This run uses the IHP SG13G2 PDK with a modified .lib file. The gates' delay, capacitance and power values were changed, so the results differ from those of the original IHP SG13G2. The other PDK files (.lef, .gds, wire RC) are unchanged.

`src/rtl/reg_chain_arbiter.sv`:
```
// reg_chain_arbiter: round-robin sharing of a two-stage clock-enabled
// register chain between requesters A and B, with valid/owner tracking,
// downstream backpressure and per-requester completion counters.
module reg_chain_arbiter #(
  parameter int WIDTH = 4,
  parameter int CNT_W = 8
) (
  input  logic             CLK,
  input  logic             RST,
  input  logic [WIDTH-1:0] Din_a,
  input  logic             req_a,
  output logic             gnt_a,
  input  logic [WIDTH-1:0] Din_b,
  input  logic             req_b,
  output logic             gnt_b,
  input  logic             flush,
  output logic             Ce,
  output logic [WIDTH-1:0] Dout,
  output logic             Dout_valid,
  output logic             Dout_tag,
  input  logic             Dout_ready,
  output logic [1:0]       occupancy,
  output logic [CNT_W-1:0] cnt_a,
  output logic [CNT_W-1:0] cnt_b
);

  logic [WIDTH-1:0] d0, d1;
  logic             v0, v1;
  logic             t0, t1;
  logic             ptr;
  logic             consume;
  logic [WIDTH-1:0] din_sel;

  // Chain advances when the output stage is empty or being drained, never during flush
  assign Ce         = (~v1 | Dout_ready) & ~flush;
  assign Dout       = d1;
  assign Dout_valid = v1;
  assign Dout_tag   = t1;
  assign occupancy  = {1'b0, v0} + {1'b0, v1};
  assign consume    = v1 & Dout_ready;

  // Round-robin grant; ptr selects the winner only when both request
  always_comb begin
    gnt_a = 1'b0;
    gnt_b = 1'b0;
    if (Ce && !RST) begin
      if (req_a && req_b) begin
        gnt_a = ~ptr;
        gnt_b = ptr;
      end else begin
        gnt_a = req_a;
        gnt_b = req_b;
      end
    end
  end

  assign din_sel = gnt_b ? Din_b : Din_a;

  // Chain stages, priority pointer and completion counters
  always_ff @(posedge CLK) begin
    if (RST) begin
      d0    <= '0;
      d1    <= '0;
      v0    <= 1'b0;
      v1    <= 1'b0;
      t0    <= 1'b0;
      t1    <= 1'b0;
      ptr   <= 1'b0;
      cnt_a <= '0;
      cnt_b <= '0;
    end else begin
      // A consume still counts in a flush cycle
      if (consume) begin
        if (t1) cnt_b <= cnt_b + CNT_W'(1);
        else    cnt_a <= cnt_a + CNT_W'(1);
      end
      if (flush) begin
        v0 <= 1'b0;
        v1 <= 1'b0;
      end else if (Ce) begin
        d1 <= d0;
        v1 <= v0;
        t1 <= t0;
        v0 <= gnt_a | gnt_b;
        if (gnt_a || gnt_b) begin
          d0 <= din_sel;
          t0 <= gnt_b;
        end
      end
      if (gnt_a || gnt_b) ptr <= gnt_a;
    end
  end

endmodule

```
`config.mk`:
```
export PLATFORM = ihp-sg13g2
export DESIGN_NAME = reg_chain_arbiter
export DESIGN_NICKNAME = d
export VERILOG_FILES = /design/src/rtl/reg_chain_arbiter.sv
export SDC_FILE = /design/constraint.sdc
export NUM_CORES = 1
export LEC_CHECK = 0
export BUFFER_PORTS_ARGS = -buffer_cell sg13g2_buf_4
export CAP_MARGIN = 40
export CORE_MARGIN = 20
export CORE_UTILIZATION = 40
export CTS_CLUSTER_SIZE = 5
export DETAILED_ROUTE_END_ITERATION = 12
export GPL_TIMING_DRIVEN = 0
export LIB_FILES = /design/modified/sg13g2_stdcell_typ_1p20V_25C.lib
export PLACE_DENSITY_LB_ADDON = 0.15
export SYNTH_ARGS = -nofsm -noshare
export SYNTH_HDL_FRONTEND = slang
export SYNTH_SLANG_ARGS = --single-unit
```
`constraint.sdc`:
```
create_clock -name CLK -period 1.26 [get_ports CLK]
set_clock_uncertainty 0.15 [all_clocks]
set_input_delay 0.063 -clock CLK [delete_from_list [all_inputs] [get_ports CLK]]
set_output_delay 0.063 -clock CLK [all_outputs]
set_load 0.05 [all_outputs]
```
`ihp-sg13g2_excerpts/config.mk`:
```
# Some lines of ihp-sg13g2/config.mk
# A value set with ?= is a default, which the design's own settings replace.
export DONT_USE_CELLS += \
sg13g2_lgcp_1 \
sg13g2_sighold \
sg13g2_slgcp_1 \
sg13g2_dfrbp_2
export CORE_MARGIN ?= 17.5
export PLACE_DENSITY ?= 0.65
export MIN_ROUTING_LAYER    ?= Metal2
export MAX_ROUTING_LAYER    ?= Metal5
```
`ihp-sg13g2_excerpts/tech.lef`:
```
# Some lines of ihp-sg13g2/lef/sg13g2_tech.lef
LAYER Metal2
  TYPE ROUTING ;
  DIRECTION VERTICAL ;
  PITCH 0.48 ;
  WIDTH 0.20 ;
END Metal2
LAYER Metal3
  TYPE ROUTING ;
  DIRECTION HORIZONTAL ;
  PITCH 0.42 ;
  WIDTH 0.20 ;
END Metal3
LAYER Metal4
  TYPE ROUTING ;
  DIRECTION VERTICAL ;
  PITCH 0.48 ;
  WIDTH 0.20 ;
END Metal4
LAYER Metal5
  TYPE ROUTING ;
  DIRECTION HORIZONTAL ;
  PITCH 0.42 ;
  WIDTH 0.20 ;
END Metal5
# Some lines of ihp-sg13g2/lef/sg13g2_stdcell.lef
SITE CoreSite
  CLASS CORE ;
  SIZE 0.48 BY 3.78 ;
END CoreSite
```
`ihp-sg13g2_excerpts/setRC.tcl`:
```
# Some lines of ihp-sg13g2/setRC.tcl
# kohm/um and pF/um, for estimates until the routed wires are extracted.
set_layer_rc -layer Metal2 -resistance 2.53519E-03 -capacitance 1.69121E-04
set_layer_rc -layer Metal3 -resistance 1.54329E-03 -capacitance 1.82832E-04
set_layer_rc -layer Metal4 -resistance 6.31424E-04 -capacitance 1.66454E-04
set_layer_rc -layer Metal5 -resistance 6.84051E-04 -capacitance 8.57431E-05
set_wire_rc -signal -resistance 2.07259E-03 -capacitance 1.73072E-04
set_wire_rc -clock -resistance 2.48603E-03 -capacitance 1.44812E-04
```
`ihp-sg13g2_excerpts/modified/cells.lib`:
```
/* modified .lib (not the original values) */
/* An excerpt, not the whole library; the values are the modified ones that the flow read. It holds,
   for a selection of cell families, the type with the most total area after synthesis (run 1). Some
   cells of the worst setup path after synthesis (run 1) are included. Some of that path's arcs have
   their delay table, with only the index points near the path's slews and loads. The other tables
   are samples, cut to their first index points. Other cells, attributes and tables are omitted. */
/* /design/modified/sg13g2_stdcell_typ_1p20V_25C.lib (modified) */
library (sg13g2_stdcell_typ_1p20V_25C) {
  delay_model : table_lookup;
  capacitive_load_unit (1,pf);
  leakage_power_unit : "1pW";
  time_unit : "1ns";
  voltage_unit : "1V";
  nom_voltage : 1.2;
  power_lut_template (POWER_7x7ds1) {
    variable_1 : input_transition_time;
    variable_2 : total_output_net_capacitance;
  }
  lu_table_template (TIMING_DELAY_7x7ds1) {
    variable_1 : input_net_transition;
    variable_2 : total_output_net_capacitance;
  }
  power_lut_template (passive_POWER_7x1ds1) {
    variable_1 : input_transition_time;
  }
  cell (sg13g2_a21oi_1) {
    area : 9.072;
    cell_leakage_power : 182.018;
    pin (Y) {
      direction : "output";
      function : "!((A1*A2)+B1)";
      max_capacitance : 0.3;
      timing () {
        related_pin : "A1";
        timing_sense : negative_unate;
        timing_type : combinational;
        cell_rise (TIMING_DELAY_7x7ds1) {
          index_1 ("0.0186, 0.0966");
          index_2 ("0.001, 0.0234, 0.039");
          values ( \
            "0.0290843, 0.110796, 0.166616", \
            "0.0450416, 0.13092, 0.187004" \
          );
        }
      }
    }
    pin (A1) {
      direction : "input";
      capacitance : 0.0022303;
    }
    pin (A2) {
      direction : "input";
      capacitance : 0.00225662;
    }
    pin (B1) {
      direction : "input";
      capacitance : 0.00212993;
    }
  }
  cell (sg13g2_and3_1) {
    area : 12.7008;
    cell_leakage_power : 148.129;
    pin (X) {
      direction : "output";
      function : "(A*B*C)";
      max_capacitance : 0.3;
      timing () {
        related_pin : "B";
        timing_sense : positive_unate;
        timing_type : combinational;
        cell_rise (TIMING_DELAY_7x7ds1) {
          index_1 ("0.0186, 0.0966, 0.174");
          index_2 ("0.0234, 0.039, 0.0648");
          values ( \
            "0.179809, 0.225237, 0.298977", \
            "0.212148, 0.257614, 0.331566", \
            "0.237321, 0.28289, 0.357047" \
          );
        }
      }
    }
    pin (A) {
      direction : "input";
      capacitance : 0.00205393;
    }
    pin (B) {
      direction : "input";
      capacitance : 0.00203667;
    }
    pin (C) {
      direction : "input";
      capacitance : 0.00204321;
    }
  }
  cell (sg13g2_buf_1) {
    area : 7.2576;
    cell_leakage_power : 204.086;
    pin (X) {
      direction : "output";
      function : "A";
      max_capacitance : 0.3;
    }
    pin (A) {
      direction : "input";
      capacitance : 0.00156174;
    }
  }
  cell (sg13g2_buf_8) {
    area : 23.5872;
    pin (X) {
      direction : "output";
      function : "A";
      max_capacitance : 2.4;
      timing () {
        related_pin : "A";
        timing_sense : positive_unate;
        timing_type : combinational;
        cell_fall (TIMING_DELAY_7x7ds1) {
          index_1 ("0.0966, 0.174, 0.3294");
          index_2 ("0.001, 0.1872");
          values ( \
            "0.0921822, 0.153595", \
            "0.114942, 0.178346", \
            "0.14782, 0.215721" \
          );
        }
      }
    }
    pin (A) {
      direction : "input";
      capacitance : 0.00591039;
    }
  }
  cell (sg13g2_dfrbpq_1) {
    area : 48.9888;
    cell_leakage_power : 510.516;
    pin (Q) {
      direction : "output";
      function : "IQ";
      max_capacitance : 0.3;
      timing () {
        related_pin : "CLK";
        timing_sense : non_unate;
        timing_type : rising_edge;
        cell_fall (TIMING_DELAY_7x7ds1) {
          index_1 ("0.0186, 0.0966");
          index_2 ("0.039, 0.0648, 0.108");
          values ( \
            "0.168174, 0.207593, 0.273553", \
            "0.194306, 0.233704, 0.299559" \
          );
        }
      }
    }
    pin (CLK) {
      direction : "input";
      capacitance : 0.00202187;
      internal_power () {
        rise_power (passive_POWER_7x1ds1) {
          index_1 ("0.0186, 0.0966");
          values ( \
            "0.00762229, 0.00735574" \
          );
        }
      }
    }
    pin (D) {
      direction : "input";
      capacitance : 0.00103632;
    }
    pin (RESET_B) {
      direction : "input";
      capacitance : 0.00371326;
    }
    ff (IQ,IQN) {
      clear : "RESET_B'";
      clocked_on : "CLK";
      next_state : "D";
    }
  }
  cell (sg13g2_inv_1) {
    area : 5.4432;
    cell_leakage_power : 73.0837;
    pin (Y) {
      direction : "output";
      function : "!(A)";
      max_capacitance : 0.3;
      timing () {
        related_pin : "A";
        timing_sense : negative_unate;
        timing_type : combinational;
        cell_rise (TIMING_DELAY_7x7ds1) {
          index_1 ("0.0186, 0.0966, 0.174");
          index_2 ("0.001, 0.0234");
          values ( \
            "0.0228268, 0.0942356", \
            "0.0442151, 0.141391", \
            "0.0548998, 0.178743" \
          );
        }
      }
    }
    pin (A) {
      direction : "input";
      capacitance : 0.00246601;
    }
  }
  cell (sg13g2_nand2_1) {
    area : 7.2576;
    cell_leakage_power : 113.744;
    pin (Y) {
      direction : "output";
      function : "!(A*B)";
      max_capacitance : 0.3;
      timing () {
        related_pin : "A";
        timing_sense : negative_unate;
        timing_type : combinational;
        cell_rise (TIMING_DELAY_7x7ds1) {
          index_1 ("0.0186, 0.0966");
          index_2 ("0.001, 0.0234");
          values ( \
            "0.0258985, 0.0990207", \
            "0.0498244, 0.147645" \
          );
        }
      }
    }
    pin (A) {
      direction : "input";
      capacitance : 0.00202015;
    }
    pin (B) {
      direction : "input";
      capacitance : 0.00208468;
    }
  }
  cell (sg13g2_nor2_1) {
    area : 7.2576;
    cell_leakage_power : 117.751;
    pin (Y) {
      direction : "output";
      function : "!(A+B)";
      max_capacitance : 0.3;
      internal_power () {
        related_pin : "B";
        rise_power (POWER_7x7ds1) {
          index_1 ("0.0186, 0.0966");
          index_2 ("0.001, 0.0234, 0.039");
          values ( \
            "0.00193233, 0.00229375, 0.00229592", \
            "0.00186016, 0.00207464, 0.00210536" \
          );
        }
      }
    }
    pin (A) {
      direction : "input";
      capacitance : 0.0022501;
    }
    pin (B) {
      direction : "input";
      capacitance : 0.0021601;
    }
  }
  cell (sg13g2_nor2b_1) {
    area : 9.072;
    pin (Y) {
      direction : "output";
      function : "!(A+!B_N)";
      max_capacitance : 0.3;
      timing () {
        related_pin : "B_N";
        timing_sense : positive_unate;
        timing_type : combinational;
        cell_fall (TIMING_DELAY_7x7ds1) {
          index_1 ("0.0186, 0.0966, 0.174");
          index_2 ("0.001, 0.0234");
          values ( \
            "0.0606966, 0.116307", \
            "0.0950935, 0.15192", \
            "0.116446, 0.174282" \
          );
        }
      }
    }
    pin (A) {
      direction : "input";
      capacitance : 0.00216338;
    }
    pin (B_N) {
      direction : "input";
      capacitance : 0.00167679;
    }
  }
  cell (sg13g2_nor3_2) {
    area : 16.3296;
    pin (Y) {
      direction : "output";
      function : "!(A+B+C)";
      max_capacitance : 0.6;
      timing () {
        related_pin : "C";
        timing_sense : negative_unate;
        timing_type : combinational;
        cell_rise (TIMING_DELAY_7x7ds1) {
          index_1 ("0.0186, 0.0966");
          index_2 ("0.001, 0.0468");
          values ( \
            "0.0476868, 0.261132", \
            "0.0716132, 0.291324" \
          );
        }
      }
    }
    pin (A) {
      direction : "input";
      capacitance : 0.00426217;
    }
    pin (B) {
      direction : "input";
      capacitance : 0.00425633;
    }
    pin (C) {
      direction : "input";
      capacitance : 0.00412317;
    }
  }
  cell (sg13g2_or2_1) {
    area : 9.072;
    cell_leakage_power : 130.98;
    pin (X) {
      direction : "output";
      function : "(A+B)";
      max_capacitance : 0.3;
      timing () {
        related_pin : "A";
        timing_sense : positive_unate;
        timing_type : combinational;
        cell_rise (TIMING_DELAY_7x7ds1) {
          index_1 ("0.0966, 0.174, 0.3294");
          index_2 ("0.001, 0.0234");
          values ( \
            "0.0795008, 0.136024", \
            "0.0998725, 0.157134", \
            "0.12936, 0.188233" \
          );
        }
      }
    }
    pin (A) {
      direction : "input";
      capacitance : 0.0017775;
    }
    pin (B) {
      direction : "input";
      capacitance : 0.00165393;
    }
  }
  cell (sg13g2_tiehi) {
    area : 7.2576;
    cell_leakage_power : 92.9058;
    pin (L_HI) {
      direction : "output";
      function : "1";
    }
  }
  cell (sg13g2_xnor2_1) {
    area : 14.5152;
    cell_leakage_power : 262.935;
    pin (Y) {
      direction : "output";
      function : "!(A^B)";
      max_capacitance : 0.3;
      timing () {
        related_pin : "A";
        timing_sense : non_unate;
        timing_type : combinational;
        cell_rise (TIMING_DELAY_7x7ds1) {
          index_1 ("0.0186, 0.0966, 0.174");
          index_2 ("0.001, 0.0234, 0.039");
          values ( \
            "0.0647314, 0.221834, 0.328853", \
            "0.097506, 0.260114, 0.367566", \
            "0.117866, 0.293177, 0.401557" \
          );
        }
      }
      internal_power () {
        related_pin : "B";
        rise_power (POWER_7x7ds1) {
          index_1 ("0.0186, 0.0966, 0.174");
          index_2 ("0.001, 0.0234");
          values ( \
            "0.00835239, 0.00831768", \
            "0.00799834, 0.00816388", \
            "0.0080042, 0.00817851" \
          );
        }
      }
    }
    pin (A) {
      direction : "input";
      capacitance : 0.0047223;
    }
    pin (B) {
      direction : "input";
      capacitance : 0.00427418;
    }
  }
}
```
(results with the modified .lib)
Cells and area after synthesis (run 1), for the excerpt's cell types.
Instances and area: dfrbpq_1 (count 29, area of all instances 1420.7 um2); xnor2_1 (count 12, area of all instances 174.2 um2); nor2_1 (count 20, area of all instances 145.2 um2); nand2_1 (count 16, area of all instances 116.1 um2); a21oi_1 (count 10, area of all instances 90.7 um2); inv_1 (count 6, area of all instances 32.7 um2); buf_1 (count 4, area of all instances 29.0 um2); or2_1 (count 3, area of all instances 27.2 um2); and3_1 (count 2, area of all instances 25.4 um2); buf_8 (count 1, area of all instances 23.6 um2); nor2b_1 (count 2, area of all instances 18.1 um2); nor3_2 (count 1, area of all instances 16.3 um2); tiehi (count 1, area of all instances 7.3 um2); other types (17) (count 44, area of all instances 515.3 um2); total (count 151, area of all instances 2641.7 um2).

Cell delays on the worst setup path before layout (run 1). Ideal clock, no wire load.

Path type: register to register. Launch clock arrival: 0.0000 ns.

Arcs: dfrbpq_1 (arc CLK -> Q, transitions rise -> fall, input slew 0.0000 ns, load 0.0558 pF, arc delay 0.1876 ns); buf_8 (arc A -> X, transitions fall -> fall, input slew 0.1209 ns, load 0.0165 pF, arc delay 0.1045 ns); nor2b_1 (arc B_N -> Y, transitions fall -> fall, input slew 0.0236 ns, load 0.0133 pF, arc delay 0.0935 ns); nor3_2 (arc C -> Y, transitions fall -> rise, input slew 0.0559 ns, load 0.0087 pF, arc delay 0.0956 ns); and3_1 (arc B -> X, transitions rise -> rise, input slew 0.0983 ns, load 0.0540 pF, arc delay 0.3012 ns); or2_1 (arc A -> X, transitions rise -> rise, input slew 0.2366 ns, load 0.0010 pF, arc delay 0.1118 ns).

Arrival time: 0.8942 ns. Data required time: 1.0301 ns. Path slack: 0.1359 ns.

(results with the modified .lib)
==> results.md, run 1 <==
- Status: complete, no violations
- Drt wl/cell: 21.1 um
- Final TNS setup: 0 ns
- Max Fclk: 0.839 GHz
- CP Launch Type: primary input
- Pleak: 259 nW
- Metal4 WL post-DR: 154 um
- First-pass GRT wire length: 8470 um
- Multi-input logic area: 1100 um2
- Yosys cell types: 30
- Dpl ws: 0.258 ns
- CTS Sinks: 29
- Crit path DAT: 1.15 ns
- Final nets: 265
- Max Transition Viols Final: 0
- Worst-path clk slew: 0.03 ns
- Worst relative slew slack: 0.908
- Post-CTS setup buffers: 0
- Via count: 1284
- Starting Density: 0.433
- Hold crit path type: primary input to flip-flop
- Die height: 121 um
- Slew @ Worst Pin: 0.232 ns
- Number of tapcells: 0
- Synth warn: 1
- Max-fanout violation count: 0
- Total Routing Usage GR: 0.0544
- I/O pins: 41
- Final worst path period share: 0.945
- Fin crit period: 1.19 ns
- Maxcap violations: 0
- Die width: 121 um
- Skew-Pair Late Insertion Delay: 0.18 ns
- Worst Path Required: 1.22 ns
- Mean Syn Cell Area: 17.5 um2
- Worst IR Drop VDD: 0.00521 V
- Cell Count, Final, Fillers Out: 252
- Metal3 routed wirelength: 2200 um
- Hpwl dp: 4010 um
- CTS Buffer Depth: 2
- Largest net degree at the start of global routing: 9
- Util after Layout: 0.641
- Area grow syn2layout: 47.9%
- Metal2 WL: 2960 um
- Drt first pass iters: 4
- Number of port buffers: 38
- Number of global-route vias before repair: 1349
- Post-synth top flop: dfrbpq_1
- Routed wire length: 5310 um
- Core Rows: 20
- CP endpoint kind: flip-flop
- Initial antenna violation count: 0
- Unrepaired setup endpoints after global routing: no
- Worst setup margin: 0.0687 ns
- Area of the core: 6100 um2
- Post-synthesis sequential area ratio: 0.538
- TritonCTS buffer count: 9
- Storage element area: 1420 um2
- Crit-path max FO: 7
- Post-DRT Antenna Nets: 0
- Clk Tree Root Cell: buf_4
- DR DRC count: 0
- Die area: 14700 um2
- H-tree depth: 3
- Final Setup Violations: 0
- Cell count after synthesis: 151
- Crit path kind: primary input to flip-flop
- Vias/cell: 5.10
- RePlAce Congestion: 0.551
- Commonest non-fill, non-tap cell in the layout: buf_4
- Inst Count DP: 221
- Share of layout cells above drive strength 1: 0.250
- #FFs+latches synth: 29
- Area after DPL: 3430 um2
- Congestion Overflow GR: 0
- # fillers: 312
- Power Density: 370 nW/um2
- CTS tree: done
- Ant diodes: 0
- Final Instance Area: 3910 um2
- Final hold vios: 0
- Leading cell types in the layout, fill and taps excluded: buf_4 (46), dfrbpq_1 (29), tiehi (29)
- Netlist Area Pre-Place: 2640 um2
- Initial DRC count: 58
-- critical path, stage by stage --
cell and delay (ns):
dlygate4sd3_1 0.33, buf_4 0.08, nand2b_1 0.09, nand3_1 0.12, dlygate4sd3_1 0.37, a21oi_1 0.05, a21o_1 0.04
-- metrics by stage --
step           total power, mW  hold slack [ns]
3_5_place_dp              1.00           0.0375
6_report                  1.45           0.0343
2_1_floorplan            0.956          -0.0402
3_3_place_gp             0.997           0.0433
4_1_cts                   1.46           0.0214
5_1_grt                   1.52           0.0492
-- state kept, by name (all words and copies together), names as in the netlist, 4 cells and up --
register and flops:
cnt_a 8, cnt_b 8, Dout 4, d0 4
-- where the power goes --
group          internal (mW)  total, mW  switching [mW]
Combinational         0.0676      0.142          0.0749
Clock                  0.235      0.419           0.184
Sequential             0.878      0.885         0.00705
-- metal layers --
layer	GRT usage	up-vias	share of wire
Metal5	0	-	0
Metal4	0.00395	0	0.029
Metal3	0.0758	30	0.41
Metal2	0.147	551	0.56
Metal1	-	703	-
-- timing repair --
action | 4_1_cts | 5_1_grt
gates resized for setup | 0 | 3
setup endpoints to repair | 0 | 2
hold endpoints to repair | 9 | 0
hold buffers | 19 | 0
-- area by class of cell --
type	count	share of cell area
Multi-Input combinational cell	107	0.282
Tie cell	29	0.0539
Sequential cell	29	0.364
Clock buffer	12	0.0404
Timing Repair Buffer	61	0.231
Buffer	7	0.0181
Inverter	7	0.0111
-- synthesized netlist by cell type, types with 2 or more instances --
library cell / instances / share of area
dfrbpq_1: 29 / 0.54
a21oi_1: 10 / 0.034
and3_1: 2 / 0.0096
nand3_1: 10 / 0.034
nand2_1: 16 / 0.044
a21o_1: 4 / 0.019
or2_1: 3 / 0.010
buf_2: 2 / 0.0069
xnor2_1: 12 / 0.066
inv_1: 6 / 0.012
nor4_1: 2 / 0.0082
xor2_1: 5 / 0.027
buf_1: 4 / 0.011
nand4_1: 4 / 0.016
nor2_1: 20 / 0.055
nor2b_1: 2 / 0.0069
nor4_2: 3 / 0.025
nor3_1: 5 / 0.017
-- kinds of logic after synthesis --
family,share of synthesized area
and+or+nand+nor,0.260
DFF,0.538
xor gates and xnor gates,0.0934
AOI/OAI and AO/OA,0.0632
buffers and inverters,0.0433
other,0.00275
-- path summary, 6_finish.rpt --
check	start	endpoint	slack (ns)	cells after the start
min	req_b	ptr	0.03	4
max	req_a	d0[0]	0.07	7
max reg2reg	ptr	d0[0]	0.21	5
min reg2reg	d0[3]	d0[3]	0.05	1
(Power assumes the default switching activity.)
==> run 2, diff against run 1 <==
--- a/config.mk
+++ b/config.mk
@@ -14,6 +14,7 @@
 export GPL_TIMING_DRIVEN = 0
 export LIB_FILES = /design/modified/sg13g2_stdcell_typ_1p20V_25C.lib
 export PLACE_DENSITY_LB_ADDON = 0.15
+export REMOVE_ABC_BUFFERS = 1
 export SYNTH_ARGS = -nofsm -noshare
 export SYNTH_HDL_FRONTEND = slang
 export SYNTH_SLANG_ARGS = --single-unit
(results with the modified .lib)
==> run 2 against run 1 <==
Hold slack got worse by 0.0067 ns. Sequential share of layout area increased by 0.17 points. Routed wire length decreased by 3.9%. Largest cell class unchanged. Global-route usage decreased by 0.31 points. Setup slack got worse by 0.039 ns. Final cell count increased by 0.79%. Via count decreased by 2.1%. Total power decreased by 1.3%. Clock-buffer cell count unchanged. Combinational power decreased by 5%. First-iteration DRC count decreased by 1.7%. Final area decreased by 0.46%.
==> results.md, run 2 (synthesis gave the netlist of run 1 again) <==
- Maxcap violations: 0
- Final Setup Violations: 0
- Vias/cell: 4.95
- Number of tapcells: 0
- Initial DRC count: 57
- Combinational power share: 0.094
- Slowest stage delay, CP: 0.34 ns
- First-pass GRT wire length: 8090 um
- Worst Path Required: 1.21 ns
- Power Density: 367 nW/um2
- Sequential fraction of design power: 0.620
- Ant diodes: 0
- H-tree depth: 3
- Slew @ Worst Pin: 0.224 ns
- RePlAce Congestion: 0.570
- Skew-Pair Late Insertion Delay: 0.18 ns
- Via count: 1257
- Worst-path clk slew: 0.03 ns
- Share of layout cells above drive strength 1: 0.244
- # fillers: 315
- Die height: 121 um
- Switching Share: 0.176
- Slowest CP cell: dlygate4sd3_1
- Clock share of power: 0.285
- CP endpoint kind: flip-flop
- Starting Density: 0.433
- Final TNS setup: 0 ns
- Top flop regs: cnt_a (8), cnt_b (8)
- CP Launch Type: primary input
- Die area: 14700 um2
- Area of the core: 6100 um2
- Max Transition Viols Final: 0
- Die width: 121 um
- Pleak: 258 nW
- I/O pins: 41
- CTS Sinks: 29
- CTS tree: done
- Hpwl dp: 3960 um
- Largest net degree at the start of global routing: 9
- Crit-path max FO: 5
- Crit-path cells: dlygate4sd3_1 -> buf_4 -> nor3_2 -> and3_1 -> nor2_1 -> dlygate4sd3_1
- CTS Buffer Depth: 2
- Worst relative slew slack: 0.911
- Number of port buffers: 40
- Final hold vios: 0
- Routed wire length: 5100 um
- Commonest non-fill, non-tap cell in the layout: buf_4
- Crit path kind: primary input to flip-flop
- Max-fanout violation count: 0
- Worst IR Drop VDD: 0.00981 V
- Area grow syn2layout: 47.3%
- Storage element area: 1420 um2
- Internal power: 1.18 mW
- Clk Tree Root Cell: buf_4
- Cell Count, Final, Fillers Out: 254
- Core Rows: 20
- Fin crit period: 1.23 ns
- Number of global-route vias before repair: 1319
- CP most frequent cell: dlygate4sd3_1
- Unrepaired setup endpoints after global routing: no
- Hold crit path type: primary input to flip-flop
- TritonCTS buffer count: 9
- Max Fclk: 0.813 GHz
- DR DRC count: 0
- Crit path DAT: 1.18 ns
- Multi-input logic area: 1100 um2
- Final worst path period share: 0.976
- Drt wl/cell: 20.1 um
- Inst Count DP: 218
- Post-DRT Antenna Nets: 0
- Hold slack: 0.0276 ns
- Drt first pass iters: 4
- Congestion Overflow GR: 0
- Initial antenna violation count: 0
- Status: complete, no violations
- Leading cell types in the layout, fill and taps excluded: buf_4 (49), dfrbpq_1 (29), tiehi (29)
- Switch Pwr: 0.252 mW
- Final nets: 267
- Total Routing Usage GR: 0.0513
## run 2: area by class of cell
class / instances / area share
timing repair buffer: 70 / 0.245
inverter: 7 / 0.0112
clock buffer: 12 / 0.0406
sequential: 29 / 0.365
multi-input combinational: 107 / 0.284
tie: 29 / 0.0541
## run 2: power groups by stage
stage | clock, mW | sequential [mW] | combinational (mW)
2_1_floorplan | 0 | 0.902 | 0.0452
3_3_place_gp | 0 | 0.893 | 0.102
3_5_place_dp | 0 | 0.894 | 0.108
4_1_cts | 0.430 | 0.886 | 0.132
5_1_grt | 0.459 | 0.887 | 0.149
6_report | 0.408 | 0.886 | 0.135
## run 2: worst paths after layout
path / cells past startpoint / slack (ns) / startpoint / to
min reg2reg: 1 / 0.05 / d0[0] / d0[0]
max: 6 / 0.03 / flush / t0
min: 4 / 0.03 / req_b / ptr
max reg2reg: 5 / 0.06 / Dout_valid / t0
## run 2: timing repair
item                                    4_1_cts  5_1_grt
endpoints found under the hold margin         9        0
gates resized for setup                       0        1
hold buffers                                 17        0
endpoints found under the setup margin        0        4
setup buffers                                 0        7
## run 2: per-stage QoR
| stage | instance area (um2) | setup WS (ns) | util | total power [mW] |
|---|---|---|---|---|
| finish | 3890 | 0.0297 | 0.638 | 1.43 |
| global route | 3890 | 0.00963 | 0.638 | 1.49 |
| floorplan | 2770 | 0.110 | - | 0.947 |
| global placement | 3350 | 0.138 | 0.550 | 0.995 |
| CTS | 3830 | 0.0444 | 0.629 | 1.45 |
| detailed placement | 3400 | 0.0656 | 0.557 | 1.00 |
## run 2: metal layers
layer,routed length [um],up-vias,global-route usage
Metal1,-,708,-
Metal3,2210,22,0.0795
Metal4,118,0,0.00362
Metal5,0,-,0
Metal2,2770,527,0.129
## run 2: critical path, delay by kind of cell
family / cells / cell delay (ns)
buffers and inverters: 3 / 0.76
and+or+nand+nor: 3 / 0.36
==> run 3, diff against run 2 <==
--- a/config.mk
+++ b/config.mk
@@ -5,7 +5,7 @@
 export SDC_FILE = /design/constraint.sdc
 export NUM_CORES = 1
 export LEC_CHECK = 0
-export BUFFER_PORTS_ARGS = -buffer_cell sg13g2_buf_4
+export BUFFER_PORTS_ARGS = -buffer_cell sg13g2_buf_2
 export CAP_MARGIN = 40
 export CORE_MARGIN = 20
 export CORE_UTILIZATION = 40
(results with the modified .lib)
==> run 3 against run 2 <==
Hold slack worse by 0.0016 ns. Largest cell class unchanged. Global-route usage about the same. Sequential share of layout area up 2.6 points. Critical path type is now primary input to output pin. Setup slack better by 0.050 ns. Final area down 6.5%. Fmax up 4.2%. Via count down 3.3%. Non-clock buffer count down 5. Clock power about the same. Utilization down 4.2 points. Routed wire length down 2.3%.
==> results.md, run 3 (synthesis gave the netlist of run 1 again) <==
- Routed wire length: 4990 um
- Largest net degree at the start of global routing: 9
- CTS tree: done
- Area grow syn2layout: 37.6%
- Via count: 1215
- CP endpoint kind: output pin
- Power Total: 1.42 mW
- Die area: 14700 um2
- Final TNS setup: 0 ns
- Congestion Overflow GR: 0
- Leading cell types in the layout, fill and taps excluded: buf_2 (44), dfrbpq_1 (29), tiehi (29)
- Unrepaired setup endpoints after global routing: no
- Worst hold path cell count: 4
- H-tree depth: 3
- Drt wl/cell: 20.0 um
- Vias/cell: 4.88
- Hold crit path type: primary input to flip-flop
- Number of port buffers: 40
- Core Rows: 20
- Worst-case reg-to-reg path depth: 5
- Max-fanout violation count: 0
- Crit-path max FO: 6
- Worst-path clk slew: 0.03 ns
- Worst relative slew slack: 0.904
- Worst R2R Start: ptr
- Fin crit period: 1.18 ns
- # fillers: 321
- Final worst path period share: 0.937
- Initial antenna violation count: 0
- Number of tapcells: 0
- RePlAce Congestion: 0.576
- First-pass GRT wire length: 7980 um
- CTS Sinks: 29
- Maxcap violations: 0
- Final Setup Violations: 0
- Worst Path Required: 1.05 ns
- Crit path DAT: 0.97 ns
- Share of layout cells above drive strength 1: 0.249
- Hpwl dp: 3810 um
- CTS Buffer Depth: 2
- Power Density: 389 nW/um2
- DR DRC count: 0
- Drt first pass iters: 4
- Number of global-route vias before repair: 1325
- Ant diodes: 0
- Status: complete, no violations
- Post-DRT Antenna Nets: 0
- Storage element area: 1420 um2
- Slew @ Worst Pin: 0.239 ns
- WHS Endpoint: ptr
- Worst R2R End: d0[0]
- Area of the core: 6100 um2
- I/O pins: 41
- Die height: 121 um
- Clk Tree Root Cell: buf_4
- Total Routing Usage GR: 0.0511
- Pleak: 273 nW
- Skew-Pair Late Insertion Delay: 0.18 ns
- Starting Density: 0.433
- Hold_sp: req_b
- Max Transition Viols Final: 0
- Crit path kind: primary input to output pin
- Final hold vios: 0
- Commonest non-fill, non-tap cell in the layout: buf_2
- Initial DRC count: 29
- Final nets: 262
- CP Launch Type: primary input
- Top flop regs: cnt_a (8), cnt_b (8)
- Worst IR Drop VDD: 0.00238 V
- TritonCTS buffer count: 9
- Max Fclk: 0.847 GHz
- Multi-input logic area: 1100 um2
- Reg-to-reg slack, setup: 0.25 ns
- Die width: 121 um
-- run 3: cell types whose count changed in the layout (fill, tap and decap cells not counted) --
cell   change
buf_2     +40
buf_1      -5
buf_4     -40
-- run 3: how the worst max path moves through the flow --
stage	from	to	slack [ns]	cells past startpoint
global route	Dout_ready	gnt_a	0.02	6
global placement	Dout_valid	cnt_a[3]	0.14	4
finish	Dout_ready	gnt_a	0.08	6
floorplan	Dout_valid	cnt_a[3]	0.11	4
CTS	Dout_ready	cnt_a[3]	0.02	6
detailed placement	Dout_valid	cnt_a[3]	0.12	4
-- run 3: stage by stage --
step	cells	cell area, um2	hold WS (ns)	utilization	setup WS [ns]
final	249	3640	0.0260	0.596	0.0797
after global routing	249	3640	0.0297	0.596	0.0219
after CTS	247	3620	0.00908	0.593	0.0194
after detailed placement	218	3180	0.0430	0.522	0.122
after global placement	212	3140	0.0425	0.515	0.139
after floorplan	172	2770	-0.0533	-	0.110
-- run 3: area by class of cell --
cell class | count | area share
multi-input cells | 107 | 0.303
flip-flops and latches | 29 | 0.391
repair buffers | 65 | 0.193
tie cells | 29 | 0.0579
clock buffers | 12 | 0.0434
inverters | 7 | 0.0120
-- run 3: critical path: stages --
cell and delay [ns]:
dlygate4sd3_1 0.32, buf_2 0.08, nor2b_2 0.06, nor3_2 0.12
and3_1 0.18, buf_2 0.14
-- run 3: layer usage --
| metal | vias to the layer above | wire length (um) | track usage |
|---|---|---|---|
| Metal1 | 696 | - | - |
| Metal2 | 507 | 2770 | 0.135 |
| Metal3 | 12 | 2180 | 0.0770 |
| Metal4 | 0 | 34 | 0 |
| Metal5 | - | 0 | 0 |
-- run 3: what timing repair did --
item,4_1_cts,5_1_grt
setup buffers,0,2
endpoints found under the hold margin,9,0
setup endpoints to repair,0,6
resized for setup,0,1
hold buffers,17,0
-- run 3: where the power goes --
group          internal (mW)  switching, mW
Combinational         0.0533         0.0707
Sequential             0.878        0.00706
Clock                  0.235          0.171
